[config.mk]
export PLATFORM = ihp-sg13g2
export DESIGN_NAME = uart_time_reporter_flat
export DESIGN_NICKNAME = d
export VERILOG_FILES = /design/src/rtl/uart_report_pkg.sv /design/src/rtl/uart_time_reporter_if.sv /design/src/rtl/bin2ascii_2d.sv /design/src/rtl/uart_time_reporter.sv /design/src/flat_wrapper.sv
export SDC_FILE = /design/constraint.sdc
export NUM_CORES = 1
export LEC_CHECK = 0
export ABC_CLOCK_PERIOD_IN_PS = 1000
export BUFFER_PORTS_ARGS = -buffer_cell sg13g2_buf_2
export CORE_MARGIN = 24
export CORE_UTILIZATION = 35
export CTS_BUF_LIST = sg13g2_buf_4
export DETAILED_ROUTE_END_ITERATION = 12
export PLACE_DENSITY = 0.53
export SLEW_MARGIN = 0
export SYNTH_ARGS = -nofsm -noshare
export SYNTH_HDL_FRONTEND = slang
export SYNTH_SLANG_ARGS = --single-unit
[constraint.sdc]
create_clock -name clk -period 1 [get_ports clk]
set_clock_uncertainty 0.1 [all_clocks]
set_input_delay 0.15 -clock clk [delete_from_list [all_inputs] [get_ports clk]]
set_output_delay 0.15 -clock clk [all_outputs]
set_load 0.02 [all_outputs]
[src/rtl/uart_report_pkg.sv]
// ============================================================================
// Module   : uart_report_pkg
// Brief    : Shared constants, frame length and FSM state type for the
//            UART time reporter.
// Revision : 1.0 - initial release
// ============================================================================
`default_nettype none

package uart_report_pkg;

   localparam logic [7:0] ZERO  = 8'h30;
   localparam logic [7:0] COLON = 8'h3A;
   localparam logic [7:0] DOT   = 8'h2E;
   localparam logic [7:0] CR    = 8'h0D;
   localparam logic [7:0] LF    = 8'h0A;

`ifdef REPORT_MSEC_EN
   localparam int unsigned FRAME_LEN = 13;
`else
   localparam int unsigned FRAME_LEN = 10;
`endif

   localparam int unsigned IDX_W = 4;

   typedef enum logic [1:0] {
      IDLE = 2'd0,
      SEND = 2'd1,
      DONE = 2'd2
   } state_t;

endpackage

`default_nettype wire

[src/rtl/uart_time_reporter_if.sv]
// ============================================================================
// Module   : uart_time_reporter_if
// Brief    : TX FIFO write port (data, strobe, full backpressure).
// Revision : 1.0 - initial release
// ============================================================================
`default_nettype none

interface uart_time_reporter_if;

   logic [7:0] w_wdata;
   logic       w_wr;
   logic       w_full;

   modport master (output w_wdata, output w_wr, input  w_full);
   modport slave  (input  w_wdata, input  w_wr, output w_full);

endinterface

`default_nettype wire

[src/rtl/bin2ascii_2d.sv]
// ============================================================================
// Module   : bin2ascii_2d
// Brief    : Combinational 0-99 binary to two ASCII decimal digits.
// Revision : 1.0 - initial release
// ============================================================================
`default_nettype none

module bin2ascii_2d
   import uart_report_pkg::*;
(
   input  wire logic [6:0] i_val,
   output logic      [7:0] o_tens,
   output logic      [7:0] o_ones
);

   logic [6:0] w_tens;
   logic [6:0] w_ones;

   assign w_tens = i_val / 7'd10;
   assign w_ones = i_val % 7'd10;

   assign o_tens = ZERO + {1'b0, w_tens};
   assign o_ones = ZERO + {1'b0, w_ones};

endmodule

`default_nettype wire

[src/rtl/uart_time_reporter.sv]
// ============================================================================
// Module   : uart_time_reporter
// Brief    : Snapshots h/m/s(/cs) on request and writes "HH:MM:SS[.CC]\r\n"
//            byte by byte into the TX FIFO. Macro REPORT_MSEC_EN adds ".CC".
// Revision : 1.0 - initial release
// ============================================================================
`default_nettype none

module uart_time_reporter
   import uart_report_pkg::*;
#(
   parameter int unsigned HOUR_MAX = 23
)(
   input  wire logic       clk,
   input  wire logic       rst,
   input  wire logic       i_report,
   input  wire logic [4:0] i_hour,
   input  wire logic [5:0] i_min,
   input  wire logic [5:0] i_sec,
   input  wire logic [6:0] i_msec,
   uart_time_reporter_if.master if_fifo,
   output logic            o_busy,
   output logic            o_done
);

   localparam logic [IDX_W-1:0] c_LAST_IDX = IDX_W'(FRAME_LEN - 1);

   state_t           r_state, w_state_nx;
   logic [IDX_W-1:0] r_idx, w_idx_nx;
   logic             w_load;
   logic             w_wr;
   logic [7:0]       w_wdata;
   logic             w_busy;
   logic             w_done;
   logic [7:0]       w_frame_byte;

   logic [4:0]       r_hour;
   logic [5:0]       r_min;
   logic [5:0]       r_sec;
   logic [7:0]       w_hour_t, w_hour_o, w_min_t, w_min_o, w_sec_t, w_sec_o;

`ifdef REPORT_MSEC_EN
   logic [6:0]       r_msec;
   logic [7:0]       w_msec_t, w_msec_o;
`else
   logic             w_unused_msec;
   assign w_unused_msec = ^i_msec;
`endif

   // Hour is compared at 6 bits so a HOUR_MAX above 31 never truncates.
   always_ff @(posedge clk or posedge rst) begin
      if (rst) begin
         r_hour <= '0;
         r_min  <= '0;
         r_sec  <= '0;
`ifdef REPORT_MSEC_EN
         r_msec <= '0;
`endif
      end else if (w_load) begin
         r_hour <= ({1'b0, i_hour} > 6'(HOUR_MAX)) ? 5'(HOUR_MAX) : i_hour;
         r_min  <= (i_min > 6'd59) ? 6'd59 : i_min;
         r_sec  <= (i_sec > 6'd59) ? 6'd59 : i_sec;
`ifdef REPORT_MSEC_EN
         r_msec <= (i_msec > 7'd99) ? 7'd99 : i_msec;
`endif
      end
   end

   bin2ascii_2d u_hour (.i_val({2'b00, r_hour}), .o_tens(w_hour_t), .o_ones(w_hour_o));
   bin2ascii_2d u_min  (.i_val({1'b0, r_min}),   .o_tens(w_min_t),  .o_ones(w_min_o));
   bin2ascii_2d u_sec  (.i_val({1'b0, r_sec}),   .o_tens(w_sec_t),  .o_ones(w_sec_o));
`ifdef REPORT_MSEC_EN
   bin2ascii_2d u_msec (.i_val(r_msec),          .o_tens(w_msec_t), .o_ones(w_msec_o));
`endif

   always_comb begin
      w_frame_byte = 8'h00;
      case (r_idx)
         4'd0:    w_frame_byte = w_hour_t;
         4'd1:    w_frame_byte = w_hour_o;
         4'd2:    w_frame_byte = COLON;
         4'd3:    w_frame_byte = w_min_t;
         4'd4:    w_frame_byte = w_min_o;
         4'd5:    w_frame_byte = COLON;
         4'd6:    w_frame_byte = w_sec_t;
         4'd7:    w_frame_byte = w_sec_o;
`ifdef REPORT_MSEC_EN
         4'd8:    w_frame_byte = DOT;
         4'd9:    w_frame_byte = w_msec_t;
         4'd10:   w_frame_byte = w_msec_o;
         4'd11:   w_frame_byte = CR;
         4'd12:   w_frame_byte = LF;
`else
         4'd8:    w_frame_byte = CR;
         4'd9:    w_frame_byte = LF;
`endif
         default: w_frame_byte = 8'h00;
      endcase
   end

   always_ff @(posedge clk or posedge rst) begin
      if (rst) begin
         r_state <= IDLE;
         r_idx   <= '0;
      end else begin
         r_state <= w_state_nx;
         r_idx   <= w_idx_nx;
      end
   end

   always_comb begin
      w_state_nx = r_state;
      w_idx_nx   = r_idx;
      w_load     = 1'b0;
      w_wr       = 1'b0;
      w_wdata    = 8'h00;
      w_busy     = 1'b0;
      w_done     = 1'b0;
      case (r_state)
         IDLE: begin
            if (i_report) begin
               w_load     = 1'b1;
               w_idx_nx   = '0;
               w_state_nx = SEND;
            end
         end
         SEND: begin
            w_busy  = 1'b1;
            w_wdata = w_frame_byte;
            w_wr    = !if_fifo.w_full;
            // The index only moves on an accepted write, so a stall repeats the pending byte.
            if (w_wr) begin
               if (r_idx == c_LAST_IDX) begin
                  w_idx_nx   = '0;
                  w_state_nx = DONE;
               end else begin
                  w_idx_nx = r_idx + 1'b1;
               end
            end
         end
         DONE: begin
            w_busy     = 1'b1;
            w_done     = 1'b1;
            w_state_nx = IDLE;
         end
         default: begin
            w_state_nx = IDLE;
            w_idx_nx   = '0;
         end
      endcase
   end

   assign if_fifo.w_wdata = w_wdata;
   assign if_fifo.w_wr    = w_wr;
   assign o_busy          = w_busy;
   assign o_done          = w_done;

endmodule

`default_nettype wire

[src/flat_wrapper.sv]
// flat-port wrapper written by rule: the top's interface ports become plain ports
module uart_time_reporter_flat import uart_report_pkg::*;
#(
   parameter int unsigned HOUR_MAX = 23
)
  (clk, rst, i_report, i_hour, i_min, i_sec, i_msec, o_busy, o_done, if_fifo_w_wdata, if_fifo_w_wr, if_fifo_w_full);
  uart_time_reporter_if if_fifo_i ();
  input  wire logic clk;
  input  wire logic rst;
  input  wire logic i_report;
  input  wire logic [4:0] i_hour;
  input  wire logic [5:0] i_min;
  input  wire logic [5:0] i_sec;
  input  wire logic [6:0] i_msec;
  output logic o_busy;
  output logic o_done;
  output wire logic [$bits(if_fifo_i.w_wdata)-1:0] if_fifo_w_wdata;
  output wire logic [$bits(if_fifo_i.w_wr)-1:0] if_fifo_w_wr;
  input wire logic [$bits(if_fifo_i.w_full)-1:0] if_fifo_w_full;
  assign if_fifo_w_wdata = if_fifo_i.w_wdata;
  assign if_fifo_w_wr = if_fifo_i.w_wr;
  assign if_fifo_i.w_full = if_fifo_w_full;
  uart_time_reporter #(.HOUR_MAX(HOUR_MAX)) u_core (.clk(clk), .rst(rst), .i_report(i_report), .i_hour(i_hour), .i_min(i_min), .i_sec(i_sec), .i_msec(i_msec), .if_fifo(if_fifo_i), .o_busy(o_busy), .o_done(o_done));
endmodule
* Word level (Yosys, flattened, before mapping)
Cells that the tools add are included.
Cells by class: add/subtract/negate cells 7, div/mod/pow operators 6, magnitude comparators 3, equality and inequality tests 14, muxes and demuxes 18, bitwise operators 1, reduce and logical (&&, ||, !) cells 7
Operators by type and width (count):
- 8-bit case mux with 9 select lines | 1
- 6-bit by 7-bit adder with 8-bit output (first input constant) | 6
- 4-bit by 3-bit equality test with 1-bit output (second input constant) | 4
- 6-bit by 4-bit divider with 7-bit output (second input constant) | 2
- 6-bit by 4-bit remainder unit with 7-bit output (second input constant) | 2
- 6-bit > comparator (second input constant) | 2
- 4-bit 2-to-1 mux | 3
- 6-bit 2-to-1 mux | 2
- 4-bit case mux with 3 select lines | 1
- 4-bit by 2-bit equality test with 1-bit output (second input constant) | 2
- 4-bit equality test (second input constant) | 2
- 8-bit 2-to-1 mux | 1
- 5-bit by 4-bit divider with 7-bit output (second input constant) | 1
- 5-bit by 4-bit remainder unit with 7-bit output (second input constant) | 1
- 2-bit 2-to-1 mux | 3
- 3-bit AND reduction | 2
- 5-bit > comparator (second input constant) | 1
- 1-bit 2-to-1 mux | 5
- 5-bit 2-to-1 mux | 1
- 4-bit by 1-bit adder with 4-bit output (second input constant) | 1
- 4-bit by 1-bit equality test with 1-bit output (second input constant) | 1
- 4-bit logical NOT | 1
- 2-bit != test (second input constant) | 2
- 2-bit case mux with 2 select lines | 1
- other kinds (7) | 8
Word-level totals: bits in registers 23, input port bits 28, logic and storage cells 61

* Longest topological paths before layout
Gate-level depths: netlist of run 1.
word-level depth 4, gate-level depth with buffers 7, depth with buffers taken out 6

* Hierarchy
From an unflattened synthesis of run 1, not the netlist that was laid out.
Second synthesis, totals: cell total of the unflattened synthesis 494, area total of the unflattened synthesis 5955.9 µm²
Modules (own cells, without submodules):
- uart_time_reporter | instances 1, cells an instance 196, area an instance 2955.2 µm², sequential area each 1126.7 µm²
- bin2ascii_2d at u_core.u_hour ... | instances 2, cells an instance 99, area an instance 1001.4 µm², sequential area each 0.0 µm²
- bin2ascii_2d at u_core.u_sec | instances 1, cells an instance 100, area an instance 997.8 µm², sequential area each 0.0 µm²

* Worst setup path after synthesis of run 1
No wires, ideal clock.
path type flip-flop to output port, start point register u_core.r_min[3], end point output if_fifo_w_wdata[3], arrival time 0.913 ns, slack -0.163 ns, stages on the path, launching flop included 7, path buffers 0, path through dfrbpq_1 -> nand2b_2 -> and2_1 -> a21oi_1 -> nor4_1 -> a21oi_1 -> a21oi_1
Between the ends: cells in the longest elaborated chain, start to end 4
Ends and longest elaborated chain:
- start, declared | RTL line uart_time_reporter.sv:38 | logic [5:0] r_min;
- start signal, assigned | RTL line uart_time_reporter.sv:61 | r_min <= (i_min > 6'd59) ? 6'd59 : i_min;
- 6-bit by 4-bit divider with 7-bit output / 6-bit by 4-bit remainder unit with 7-bit output (equally long branches) | RTL line bin2ascii_2d.sv:19, bin2ascii_2d.sv:20
- 6-bit by 7-bit adder with 8-bit output (on tied branches) | RTL line bin2ascii_2d.sv:22, bin2ascii_2d.sv:23
- 8-bit case mux with 9 select lines (*) | RTL line uart_time_reporter.sv:78 | case (r_idx)
- 8-bit 2-to-1 mux (*) | RTL line uart_time_reporter.sv:119 | case (r_state)
- end, declared | RTL line flat_wrapper.sv:17 | output wire logic [$bits(if_fifo_i.w_wdata)-1:0] if_fifo_w_wdata;
Mark *: on every way between the ends. The rest lies on a longest branch, timed or not.

* Worst setup path after layout of run 1
start point register u_core.r_idx[2], end point output if_fifo_w_wdata[1]
Between the ends: cells in the longest elaborated chain, start to end 4
Ends and longest elaborated chain:
- start, declared | RTL line uart_time_reporter.sv:29 | logic [IDX_W-1:0] r_idx, w_idx_nx;
- start signal, assigned | RTL line uart_time_reporter.sv:107 | r_idx <= w_idx_nx;
- 4-bit by 2-bit equality test with 1-bit output / 4-bit by 3-bit equality test with 1-bit output (equally long branches) | RTL line uart_time_reporter.sv:78
- 2-bit OR reduction (no line)
- 8-bit case mux with 9 select lines (*) | RTL line uart_time_reporter.sv:78
- 8-bit 2-to-1 mux (*) | RTL line uart_time_reporter.sv:119
Marks and branches as above.

==> results of run 1 <==
[per-stage QoR]
step           cell area, um^2  total power [mW]
2_1_floorplan             3406             4.181
3_3_place_gp              4260             5.368
3_5_place_dp              4260             5.367
4_1_cts                   4750             6.296
5_1_grt                   4895             6.959
6_report                  4895             6.475
[power groups by stage]
stage               Sequential, mW  Combinational (mW)  Clock [mW]
detailed placement            2.08                3.28           0
global placement              2.07                3.29           0
global route                  2.13                4.37       0.458
floorplan                     2.01                2.17           0
finish                        2.08                3.99       0.399
CTS                           2.08                3.80       0.417
[logic make-up after synthesis]
group	count (synthesis)	share of synthesized area (%)
XOR/XNOR	5	2.160
buffers and inverters	37	9.451
other	1	0.2160
AO/OA/AOI/OAI	73	21.80
multiplexers	7	3.834
AND/OR/NAND/NOR	102	29.00
flip-flops	23	33.54
[state kept, by name, indices dropped and copies added (netlist names)]
name	cells
u_core.r_sec	6
u_core.r_state	2
u_core.r_idx	4
u_core.r_min	6
u_core.r_hour	5
[layer usage]
metal   vias up  routed length, um
Metal2      991               4310
Metal4        0                301
Metal3       37               3713
Metal5        -                  0
Metal1     1178                  -
[worst reg2reg max path: stages, from the launching register on]
cell,delay [ns]
sg13g2_dfrbpq_2,0.23
sg13g2_buf_2,0.11
sg13g2_nand2b_2,0.07
sg13g2_nor2_2,0.08
sg13g2_nand2b_1,0.10
sg13g2_buf_1,0.08
sg13g2_buf_1,0.06
sg13g2_buf_1,0.07
sg13g2_buf_1,0.07
sg13g2_buf_1,0.07
sg13g2_buf_1,0.06
sg13g2_buf_1,0.06
sg13g2_buf_1,0.06
sg13g2_o21ai_1,0.08
[path summary, 6_finish.rpt]
path	start	endpoint	slack (ns)	cells past startpoint
min	i_sec[1]	u_core.r_sec[1]	0.02	3
max reg2reg	u_core.r_idx[2]	u_core.r_idx[3]	-0.42	13
max in group asynchronous	rst	u_core.r_min[2]	0.40	3
min in group asynchronous	rst	u_core.r_hour[1]	0.16	2
min reg2reg	u_core.r_sec[0]	u_core.r_sec[0]	0.22	2
max	u_core.r_idx[2]	if_fifo_w_wdata[1]	-0.49	9
[repair_timing]
action	4_1_cts	5_1_grt
setup buffers	16	9
gates resized for setup	41	18
pin swaps	11	13
setup endpoints to repair	21	22
[cell usage in the layout, fill, tap and decap left out, types with 2 or more instances in the layout]
master	instances
sg13g2_or3_1	2
sg13g2_nand2_2	3
sg13g2_mux2_1	6
sg13g2_dfrbpq_1	15
sg13g2_nand3_1	7
sg13g2_buf_4	5
sg13g2_dfrbpq_2	8
sg13g2_a21oi_1	23
sg13g2_nand2_1	5
sg13g2_nand4_1	5
sg13g2_o21ai_1	24
sg13g2_nand2b_2	7
sg13g2_and3_1	2
sg13g2_a21oi_2	4
sg13g2_buf_2	42
sg13g2_and2_2	2
sg13g2_nor2b_1	9
sg13g2_buf_1	94
sg13g2_buf_8	15
sg13g2_a22oi_1	13
sg13g2_nor2_2	7
sg13g2_nor3_1	5
sg13g2_nor2_1	15
sg13g2_inv_2	2
sg13g2_nor2b_2	7
sg13g2_nor3_2	4
sg13g2_nand2b_1	8
sg13g2_tielo	2
sg13g2_or2_1	3
sg13g2_nor4_2	6
sg13g2_inv_1	21
sg13g2_xnor2_1	4
sg13g2_nand3b_1	3
sg13g2_a221oi_1	8
[cell type report]
class | instances | area (um^2) | share of cell area (%)
multi-input cells | 187 | 2076 | 42.40
repair buffers | 152 | 1462 | 29.87
flip-flops and latches | 23 | 1141 | 23.31
inverters | 22 | 123.4 | 2.520
clock buffers | 5 | 72.58 | 1.483
tie cells | 2 | 14.52 | 0.2965
clock inverters | 1 | 5.443 | 0.1112
==> results.txt, run 1 <==
----------------------------------------------------
[STA]
  Headroom to the max-slew limit ... 91.42%
  Final worst hold slack ... 0.01643 ns
  Setup ws final ... -0.4946 ns
  F_max ... 0.6691 GHz
  Number of endpoints with negative hold slack in the final report ... 0
  Slew at the pin closest to its max-slew limit ... 0.2151 ns
  Max-fanout violation count ... 0
  Ratio of final minimum period to clock period ... 149.5%
  Max-slew violation count ... 0
  Min cycle time layout ... 1.495 ns
  Post-route setup TNS ... -3.582 ns
  Setup repair after global routing missed its margin ... true
  Number of setup violations in the final report ... 13

[Final layout]
  Post-layout nets ... 421
  Finished Layout Cells ... 392
  Layout filler cell count ... 547
  Diodes inserted ... 0
  Utilization of the core after routing ... 52.90%
  Ratio of cells with drive above 1 in the final layout ... 29.08%
  Synthesis-to-layout area growth ... 45.68%

[Floorplan]
  Initial Util ... 36.31%
  Cell row count ... 25
  I/O pin cnt ... 39
  Core region area ... 9253 um^2
  Die H ... 146.0 um
  Die Outline Area ... 21,310 um^2
  Die Wd ... 146.0 um
  Tap cells ... 0

[Global routing]
  First-pass GRT wire length ... 13,410 um
  Global-route usage over all layers ... 5.373%
  Metal2 capacity usage during global routing ... 13.28%
  Metal4 Track Usage GR ... 0.3209%
  Maximum number of pins on one net before global-route repair ... 9
  Antenna violations before repair ... 0
  Most utilized layer in the global route result ... Metal2
  Sum of overflow across all layers after global routing ... 0
  Vias in the first global route ... 2,268
  Metal3 routing resource usage after global routing ... 8.471%

[Power and ir drop]
  Reported net switching power ... 2.395 mW
  Part of the power in registers ... 32.1%
  Clock network fraction of total power ... 6.2%
  Switching fraction of total power ... 36.99%
  PwrDens ... 1323 nW/um^2
  Internal cell power ... 4.079 mW
  Worst IR drop on VDD ... 11.20 mV
  Relative contribution of combinational cells to total power ... 61.7%
  Static power due to leakage ... 304.7 nW

[Placed design]
  Detailed placement HPWL ... 6421 um
  Number of placed cells counting well taps ... 364
  Placement Setup Slack ... -0.3291 ns
  Count of input and output buffers ... 29
  Final weighted congestion in routability-driven placement ... 0.5002

[Outcome]
  Violated checks ... negative setup slack
  Result of the run ... finished, violations left

[Critical path]
  Data arrival time of the worst path ... 1.24 ns
  Kind of launch point of the worst setup path ... flop
  Delay-heaviest family, CP ... simple AND/OR/NAND/NOR gates
  Longest individual stage delay on the worst path ... 0.23 ns
  Required time worst endpoint ... 0.75 ns
  Path type of the worst setup path ... reg -> out
  Series of cell instances along the critical path ... buf_1 > buf_1 > nand2b_1 > nand2_1 > a22oi_1 > nand4_1 > nor3_2 > a21oi_2 > buf_8
  Highest net fanout along the worst path ... 6
  Crit path buffers/inverters ... 3
  Most frequent CP cell ... sg13g2_buf_1
  Master of the slowest instance on the critical path ... sg13g2_dfrbpq_2
  Kind of capture point of the worst setup path ... output port

[Clock tree]
  Clock Pin Slew Worst Setup and Hold Paths ... 0.05 ns
  CTS Root Cell ... sg13g2_buf_4
  Number of clock sinks seen by CTS ... 23
  Number of hold-repair buffers added at the cts stage ... 0
  Maximum clock path buffer count ... 2
  Clock tree from TritonCTS ... built
  Number of H-tree levels ... 2
  Number of buffers added by the clock tree synthesis step ... 5
  Latest clock arrival within the worst-skew pair ... 0.19 ns

[Yosys]
  Synthesis Warnings ... 1
  Sequential element share of the synthesized area ... 33.54%
  Cell accounting for the most synthesized area ... sg13g2_dfrbpq_1
  Area share of the largest cell type after synthesis ... 33.54%
  Instance count of the mapped netlist ... 248
  Syn_area_per_cell ... 13.55 um^2
  #FFs+latches synth ... 23
  Leading post-synthesis cells by cell area ... sg13g2_dfrbpq_1 34%, sg13g2_a21oi_1 7.3%, sg13g2_o21ai_1 6.5%
  Commonest register cell after synthesis ... sg13g2_dfrbpq_1
  Number of distinct standard cells referenced by the synthesized netlist ... 34
  Library cell with the highest instance count after synthesis ... sg13g2_a21oi_1
  Most frequent cells after synthesis ... 27 x sg13g2_a21oi_1, 24 x sg13g2_o21ai_1, 23 x sg13g2_dfrbpq_1
  Post-synthesis instance area ... 3360 um^2

[Route]
  Per-cell routed wire length ... 21.24 um
  Via-per-instance ratio ... 5.628
  Number of nets with antenna violations after routing ... 0
  Routed wire length ... 8325 um
  DR pass1 iterations ... 4
  Vias ... 2,206
  1st-iter DRT viols ... 77
  Number of DRC violations after detailed routing ... 0

[Flow run]
  Max-capacitance violation count ... 0

[Hold path]
  Path category of the worst min-delay check ... in -> reg

----------------------------------------------------
Power figures use the tool's default switching activity.
==> inputs of run 2 (changes only) <==
Settings changed: BUFFER_PORTS_ARGS -buffer_cell sg13g2_buf_2 to default, DONT_BUFFER_PORTS from default to 1, MAX_ROUTING_LAYER from default to Metal4, PLACE_DENSITY 0.53 to 0.48.
==> run 2 against run 1 <==
The run still ends with negative setup slack unresolved. Register-to-register slack improved by 0.40 ns. Hold slack improved by 0.0047 ns. Clock power increased by 8.8%. Critical path depth decreased by 2. Routed wire length increased by 2.4%. Combinational power decreased by 3%.
==> results.txt, run 2 (same netlist as run 1, synthesis figures left out) <==
----------------------------------------------------
[Floorplan]
  Tap cells ... 0
  Core region area ... 9253 um^2
  Die H ... 146.0 um
  Cell row count ... 25
  Die Outline Area ... 21,310 um^2
  Die Wd ... 146.0 um
  Initial Util ... 36.31%
  I/O pin cnt ... 39

[Route]
  Number of nets with antenna violations after routing ... 0
  Via-per-instance ratio ... 5.645
  DR pass1 iterations ... 4
  Number of DRC violations after detailed routing ... 0
  Per-cell routed wire length ... 21.90 um
  1st-iter DRT viols ... 116
  Post-route Metal2 wirelength ... 4364 um
  Total Metal3 wirelength after detailed routing ... 3886 um
  Vias ... 2,196
  Metal4 wire len ... 270 um
  Top routing layer used ... Metal4
  Routed wire length ... 8521 um

[Global routing]
  First-pass GRT wire length ... 13,800 um
  Vias in the first global route ... 2,382
  Global-route usage over all layers ... 7.655%
  Antenna violations before repair ... 0
  Maximum number of pins on one net before global-route repair ... 9
  Sum of overflow across all layers after global routing ... 0

[Clock tree]
  Number of clock sinks seen by CTS ... 23
  Clock Pin Slew Worst Setup and Hold Paths ... 0.05 ns
  Latest clock arrival within the worst-skew pair ... 0.20 ns
  Clock tree from TritonCTS ... built
  Number of buffers added by the clock tree synthesis step ... 5
  Maximum clock path buffer count ... 2
  Number of H-tree levels ... 2
  CTS Root Cell ... sg13g2_buf_4

[Critical path]
  Data arrival time of the worst path ... 1.19 ns
  Highest net fanout along the worst path ... 4
  Series of cell instances along the critical path ... buf_1 > nand2b_1 > nand2_1 > a22oi_1 > nand4_1 > nor3_2 > a21oi_2
  Master of the slowest instance on the critical path ... sg13g2_dfrbpq_2
  Levels on crit path ... 7
  Required time worst endpoint ... 0.75 ns
  Crit path buffers/inverters ... 1
  Kind of launch point of the worst setup path ... flop
  Path type of the worst setup path ... reg -> out
  Longest individual stage delay on the worst path ... 0.21 ns
  Count of cells along the worst register-to-register path ... 7
  Delay-heaviest family, CP ... simple AND/OR/NAND/NOR gates
  Kind of capture point of the worst setup path ... output port

[Placed design]
  Count of input and output buffers ... 0
  Detailed placement HPWL ... 6371 um
  Cell area after placement ... 4081 um^2
  Final weighted congestion in routability-driven placement ... 0.6212

[STA]
  Setup ws final ... -0.4371 ns
  Slew at the pin closest to its max-slew limit ... 0.2118 ns
  Ratio of final minimum period to clock period ... 143.7%
  Number of setup violations in the final report ... 13
  Max-slew violation count ... 0
  Number of endpoints with negative hold slack in the final report ... 0
  Post-route setup TNS ... -1.959 ns
  Headroom to the max-slew limit ... 91.55%
  Setup repair after global routing missed its margin ... true
  Max-fanout violation count ... 0
  F_max ... 0.6958 GHz
  Min cycle time layout ... 1.437 ns

[Final layout]
  Layout filler cell count ... 547
  Area of the multi-input gates ... 2121 um^2
  Largest registers ranked by flip-flop count ... u_core.r_min: 6 flops, u_core.r_sec: 6 flops, u_core.r_hour: 5 flops
  Post-layout nets ... 416
  Area taken by flip-flops and latches ... 1145 um^2
  Final instance area ... 5042 um^2
  Leading cell type in the layout, fill and taps excluded ... sg13g2_buf_1
  Diodes inserted ... 0
  Synthesis-to-layout area growth ... 50.05%
  Most frequent cells in the layout ... 88 x sg13g2_buf_1, 24 x sg13g2_o21ai_1, 23 x sg13g2_inv_1
  Ratio of cells with drive above 1 in the final layout ... 26.48%

[Power and ir drop]
  Worst IR drop on VDD ... 9.102 mV
  PwrDens ... 1263 nW/um^2
  Static power due to leakage ... 294.7 nW
  Total power consumption of the routed design ... 6.370 mW

[Flow run]
  Max-capacitance violation count ... 0

[Hold path]
  Cells on Worst Hold Path ... 2
  Path category of the worst min-delay check ... in -> reg

[Outcome]
  Violated checks ... negative setup slack
  Result of the run ... finished, violations left

----------------------------------------------------
==> run 2: cell types whose count changed in the layout (fill, tap and decap cells not counted), sizes merged <==
cell / before / now
buf: 157 / 131
dlygate4sd3: 0 / 21
inv: 23 / 25
==> run 2: worst paths after layout <==
path / from / to / slack (ns)
setup / recovery: u_core.r_idx[2] / if_fifo_w_wdata[1] / -0.44
max in group asynchronous: rst / u_core.r_min[4] / 0.46
hold reg to reg: u_core.r_min[0] / u_core.r_min[0] / 0.21
min in group asynchronous: rst / u_core.r_idx[0] / 0.09
hold / removal: i_hour[3] / u_core.r_hour[2] / 0.02
setup reg to reg: u_core.r_idx[2] / u_core.r_state[0] / -0.02
==> run 2: timing repair <==
action | CTS | global route
endpoints found under the setup margin | 27 | 20
pin swaps | 21 | 17
hold endpoints to repair | 18 | 3
setup buffers | 14 | 3
resized for setup | 43 | 24
hold buffers | 18 | 3
==> run 2: power breakdown <==
part,internal (mW),switching [mW]
Sequential,1.80,0.261
Clock,0.194,0.240
Combinational,1.96,1.92
==> run 2: stage by stage <==
step                      util (%)  instances  hold slack (ns)  worst slack [ns]
after floorplan                  -        249           0.1314           -0.1015
after global placement       44.10        343           0.1358           -0.2768
after detailed placement     44.10        343           0.1378           -0.2783
after CTS                    52.27        383        0.0002235           -0.4295
after global routing         54.49        389          0.01030           -0.5307
final                        54.49        389          0.02109           -0.4371
==> run 2: final cells by class <==
class                      count  area share (%)
clock inverter                 3          0.3239
timing repair buffer         147           30.73
multi-input combinational    187           42.07
clock buffer                   5           1.439
inverter                      22           2.447
sequential                    23           22.71
tie                            2          0.2879
==> run 2: routing by layer <==
| layer | up-vias | track usage, % |
|---|---|---|
| Metal5 | - | - |
| Metal4 | 0 | 0.1497 |
| Metal3 | 44 | 8.979 |
| Metal2 | 984 | 13.43 |
| Metal1 | 1168 | - |
==> run 2: worst register-to-register path: cells and delay by family (launching register included) <==
| family | cells | stage delay, ns |
|---|---|---|
| flops | 1 | 0.21 |
| buf+inv | 2 | 0.17 |
| compound gates | 2 | 0.17 |
| simple gates | 3 | 0.24 |
==> inputs of run 3 (changes only) <==
Settings changed: SKIP_LAST_GASP from default to 1.
==> run 3 against run 2 <==
The run still ends with negative setup slack unresolved. Setup slack improved by 0.0050 ns. Routed wire length rose by 0.15%. Clock-buffer cell count is the same. Critical path depth unchanged. Sequential power barely moved. Critical endpoint is now if_fifo_w_wdata[2]. Highest routed layer unchanged.
==> results.txt, run 3 (same netlist as run 1, synthesis figures left out) <==
----------------------------------------------------
[Outcome]
  Result of the run ... finished, violations left
  Violated checks ... negative setup slack

[Final layout]
  Leading cell type in the layout, fill and taps excluded ... sg13g2_buf_1
  Diodes inserted ... 0
  Largest registers ranked by flip-flop count ... u_core.r_min: 6 flops, u_core.r_sec: 6 flops, u_core.r_hour: 5 flops
  Most frequent cells in the layout ... 90 x sg13g2_buf_1, 24 x sg13g2_o21ai_1, 23 x sg13g2_inv_1
  Post-layout nets ... 418
  Ratio of cells with drive above 1 in the final layout ... 26.09%
  Synthesis-to-layout area growth ... 50.59%

[Critical path]
  Master of the slowest instance on the critical path ... sg13g2_dfrbpq_2
  Kind of capture point of the worst setup path ... output port
  Reg-to-Reg End ... u_core.r_state[0]
  Minimum setup slack among reg-to-reg paths ... -0.06 ns
  Series of cell instances along the critical path ... nor2b_2 > buf_8 > o21ai_1 > o21ai_1 > a221oi_1 > nor3_1 > or3_1
  Required time worst endpoint ... 0.75 ns
  Beginning of the worst register-to-register path ... u_core.r_idx[0]
  Data arrival time of the worst path ... 1.18 ns
  Most frequent CP cell ... sg13g2_o21ai_1
  Start point of the critical path ... u_core.r_idx[2]
  Path type of the worst setup path ... reg -> out
  Highest net fanout along the worst path ... 3
  Kind of launch point of the worst setup path ... flop
  Critical path destination ... if_fifo_w_wdata[2]
  Longest individual stage delay on the worst path ... 0.21 ns
  Count of cells along the worst register-to-register path ... 8

[Route]
  Routed wire length ... 8534 um
  DR pass1 iterations ... 4
  Per-cell routed wire length ... 21.83 um
  Via-per-instance ratio ... 5.632
  Number of DRC violations after detailed routing ... 0
  Number of nets with antenna violations after routing ... 0
  1st-iter DRT viols ... 101
  Vias ... 2,202

[Flow run]
  Max-capacitance violation count ... 0

[STA]
  Number of setup violations in the final report ... 9
  Setup ws final ... -0.4321 ns
  Slew at the pin closest to its max-slew limit ... 0.2116 ns
  Number of endpoints with negative hold slack in the final report ... 0
  Headroom to the max-slew limit ... 91.56%
  Max-slew violation count ... 0
  Max-fanout violation count ... 0
  Min cycle time layout ... 1.432 ns
  F_max ... 0.6983 GHz
  Final worst hold slack ... 0.02228 ns
  Post-route setup TNS ... -1.993 ns
  Ratio of final minimum period to clock period ... 143.2%
  Setup repair after global routing missed its margin ... true

[Power and ir drop]
  PwrDens ... 1260 nW/um^2
  Static power due to leakage ... 293.6 nW
  Worst IR drop on VDD ... 9.053 mV
  Total power consumption of the routed design ... 6.378 mW

[Floorplan]
  Cell row count ... 25
  I/O pin cnt ... 39
  Initial Util ... 36.31%
  Core region area ... 9253 um^2
  Die Wd ... 146.0 um
  Tap cells ... 0
  Die H ... 146.0 um
  Die Outline Area ... 21,310 um^2

[Global routing]
  Antenna violations before repair ... 0
  Maximum number of pins on one net before global-route repair ... 9
  Global-route usage over all layers ... 7.649%
  First-pass GRT wire length ... 13,800 um
  Sum of overflow across all layers after global routing ... 0
  Vias in the first global route ... 2,379

[Hold path]
  Cells on Worst Hold Path ... 2
  Path category of the worst min-delay check ... in -> reg

[Clock tree]
  Maximum clock path buffer count ... 2
  Clock tree from TritonCTS ... built
  CTS Root Cell ... sg13g2_buf_4
  Number of buffers added by the clock tree synthesis step ... 5
  Number of clock sinks seen by CTS ... 23
  Clock Pin Slew Worst Setup and Hold Paths ... 0.05 ns
  Number of H-tree levels ... 2
  Latest clock arrival within the worst-skew pair ... 0.20 ns

[Placed design]
  Detailed placement HPWL ... 6371 um
  Count of input and output buffers ... 0
  Final weighted congestion in routability-driven placement ... 0.6212

----------------------------------------------------
[run 3: worst min path at each step]
stage / from / endpoint / slack, ns
2_1_floorplan: if_fifo_w_full / u_core.r_idx[3] / 0.13
3_3_place_gp: if_fifo_w_full / u_core.r_idx[3] / 0.14
3_5_place_dp: if_fifo_w_full / u_core.r_idx[3] / 0.14
4_1_cts: i_hour[3] / u_core.r_hour[2] / 0.0002
5_1_grt: i_hour[3] / u_core.r_hour[0] / 0.01
6_report: i_hour[3] / u_core.r_hour[2] / 0.02
[run 3: layout make-up]
type                       instances  area [um^2]
clock buffer                       5        72.58
clock inverter                     3        16.33
fill                             546         4193
inverter                          22        123.4
multi-input combinational        187         2116
sequential                        23         1145
tie                                2        14.52
timing repair buffer             149         1573
[run 3: power by group]
part           internal (mW)  total [mW]  switching [mW]
clock                  0.194       0.433           0.238
sequential              1.80        2.05           0.255
combinational           1.97        3.90            1.93
total                   3.96        6.38            2.42
[run 3: worst max-delay path: cells and delay by family (launching register included)]
family	cells	cell delay (ns)
DFF	1	0.21
and+or+nand+nor	3	0.42
AOI/OAI and AO/OA	3	0.26
buffers and inverters	1	0.10
[run 3: timing repair]
| action | in CTS | in global routing |
|---|---|---|
| pin swaps | 17 | 24 |
| hold endpoints to repair | 18 | 3 |
| endpoints found under the setup margin | 27 | 20 |
| hold buffers | 18 | 3 |
| gates resized for setup | 39 | 29 |
| setup buffers | 14 | 9 |
[run 3: through the flow]
stage | utilization, % | area, um^2 | cells | worst slack (ns)
finish | 54.69 | 5060 | 391 | -0.4321
global route | 54.69 | 5060 | 391 | -0.5350
CTS | 52.18 | 4828 | 383 | -0.4295
detailed placement | 44.10 | 4081 | 343 | -0.2783
global placement | 44.10 | 4081 | 343 | -0.2768
floorplan | - | 3406 | 249 | -0.1015
[run 3: per-layer routing]
metal | up-vias | wire length, um | GRT usage [%]
Metal1 | 1170 | - | -
Metal2 | 997 | 4400 | 13.39
Metal3 | 35 | 3909 | 8.996
Metal4 | 0 | 224 | 0.1497
Metal5 | - | 0 | -
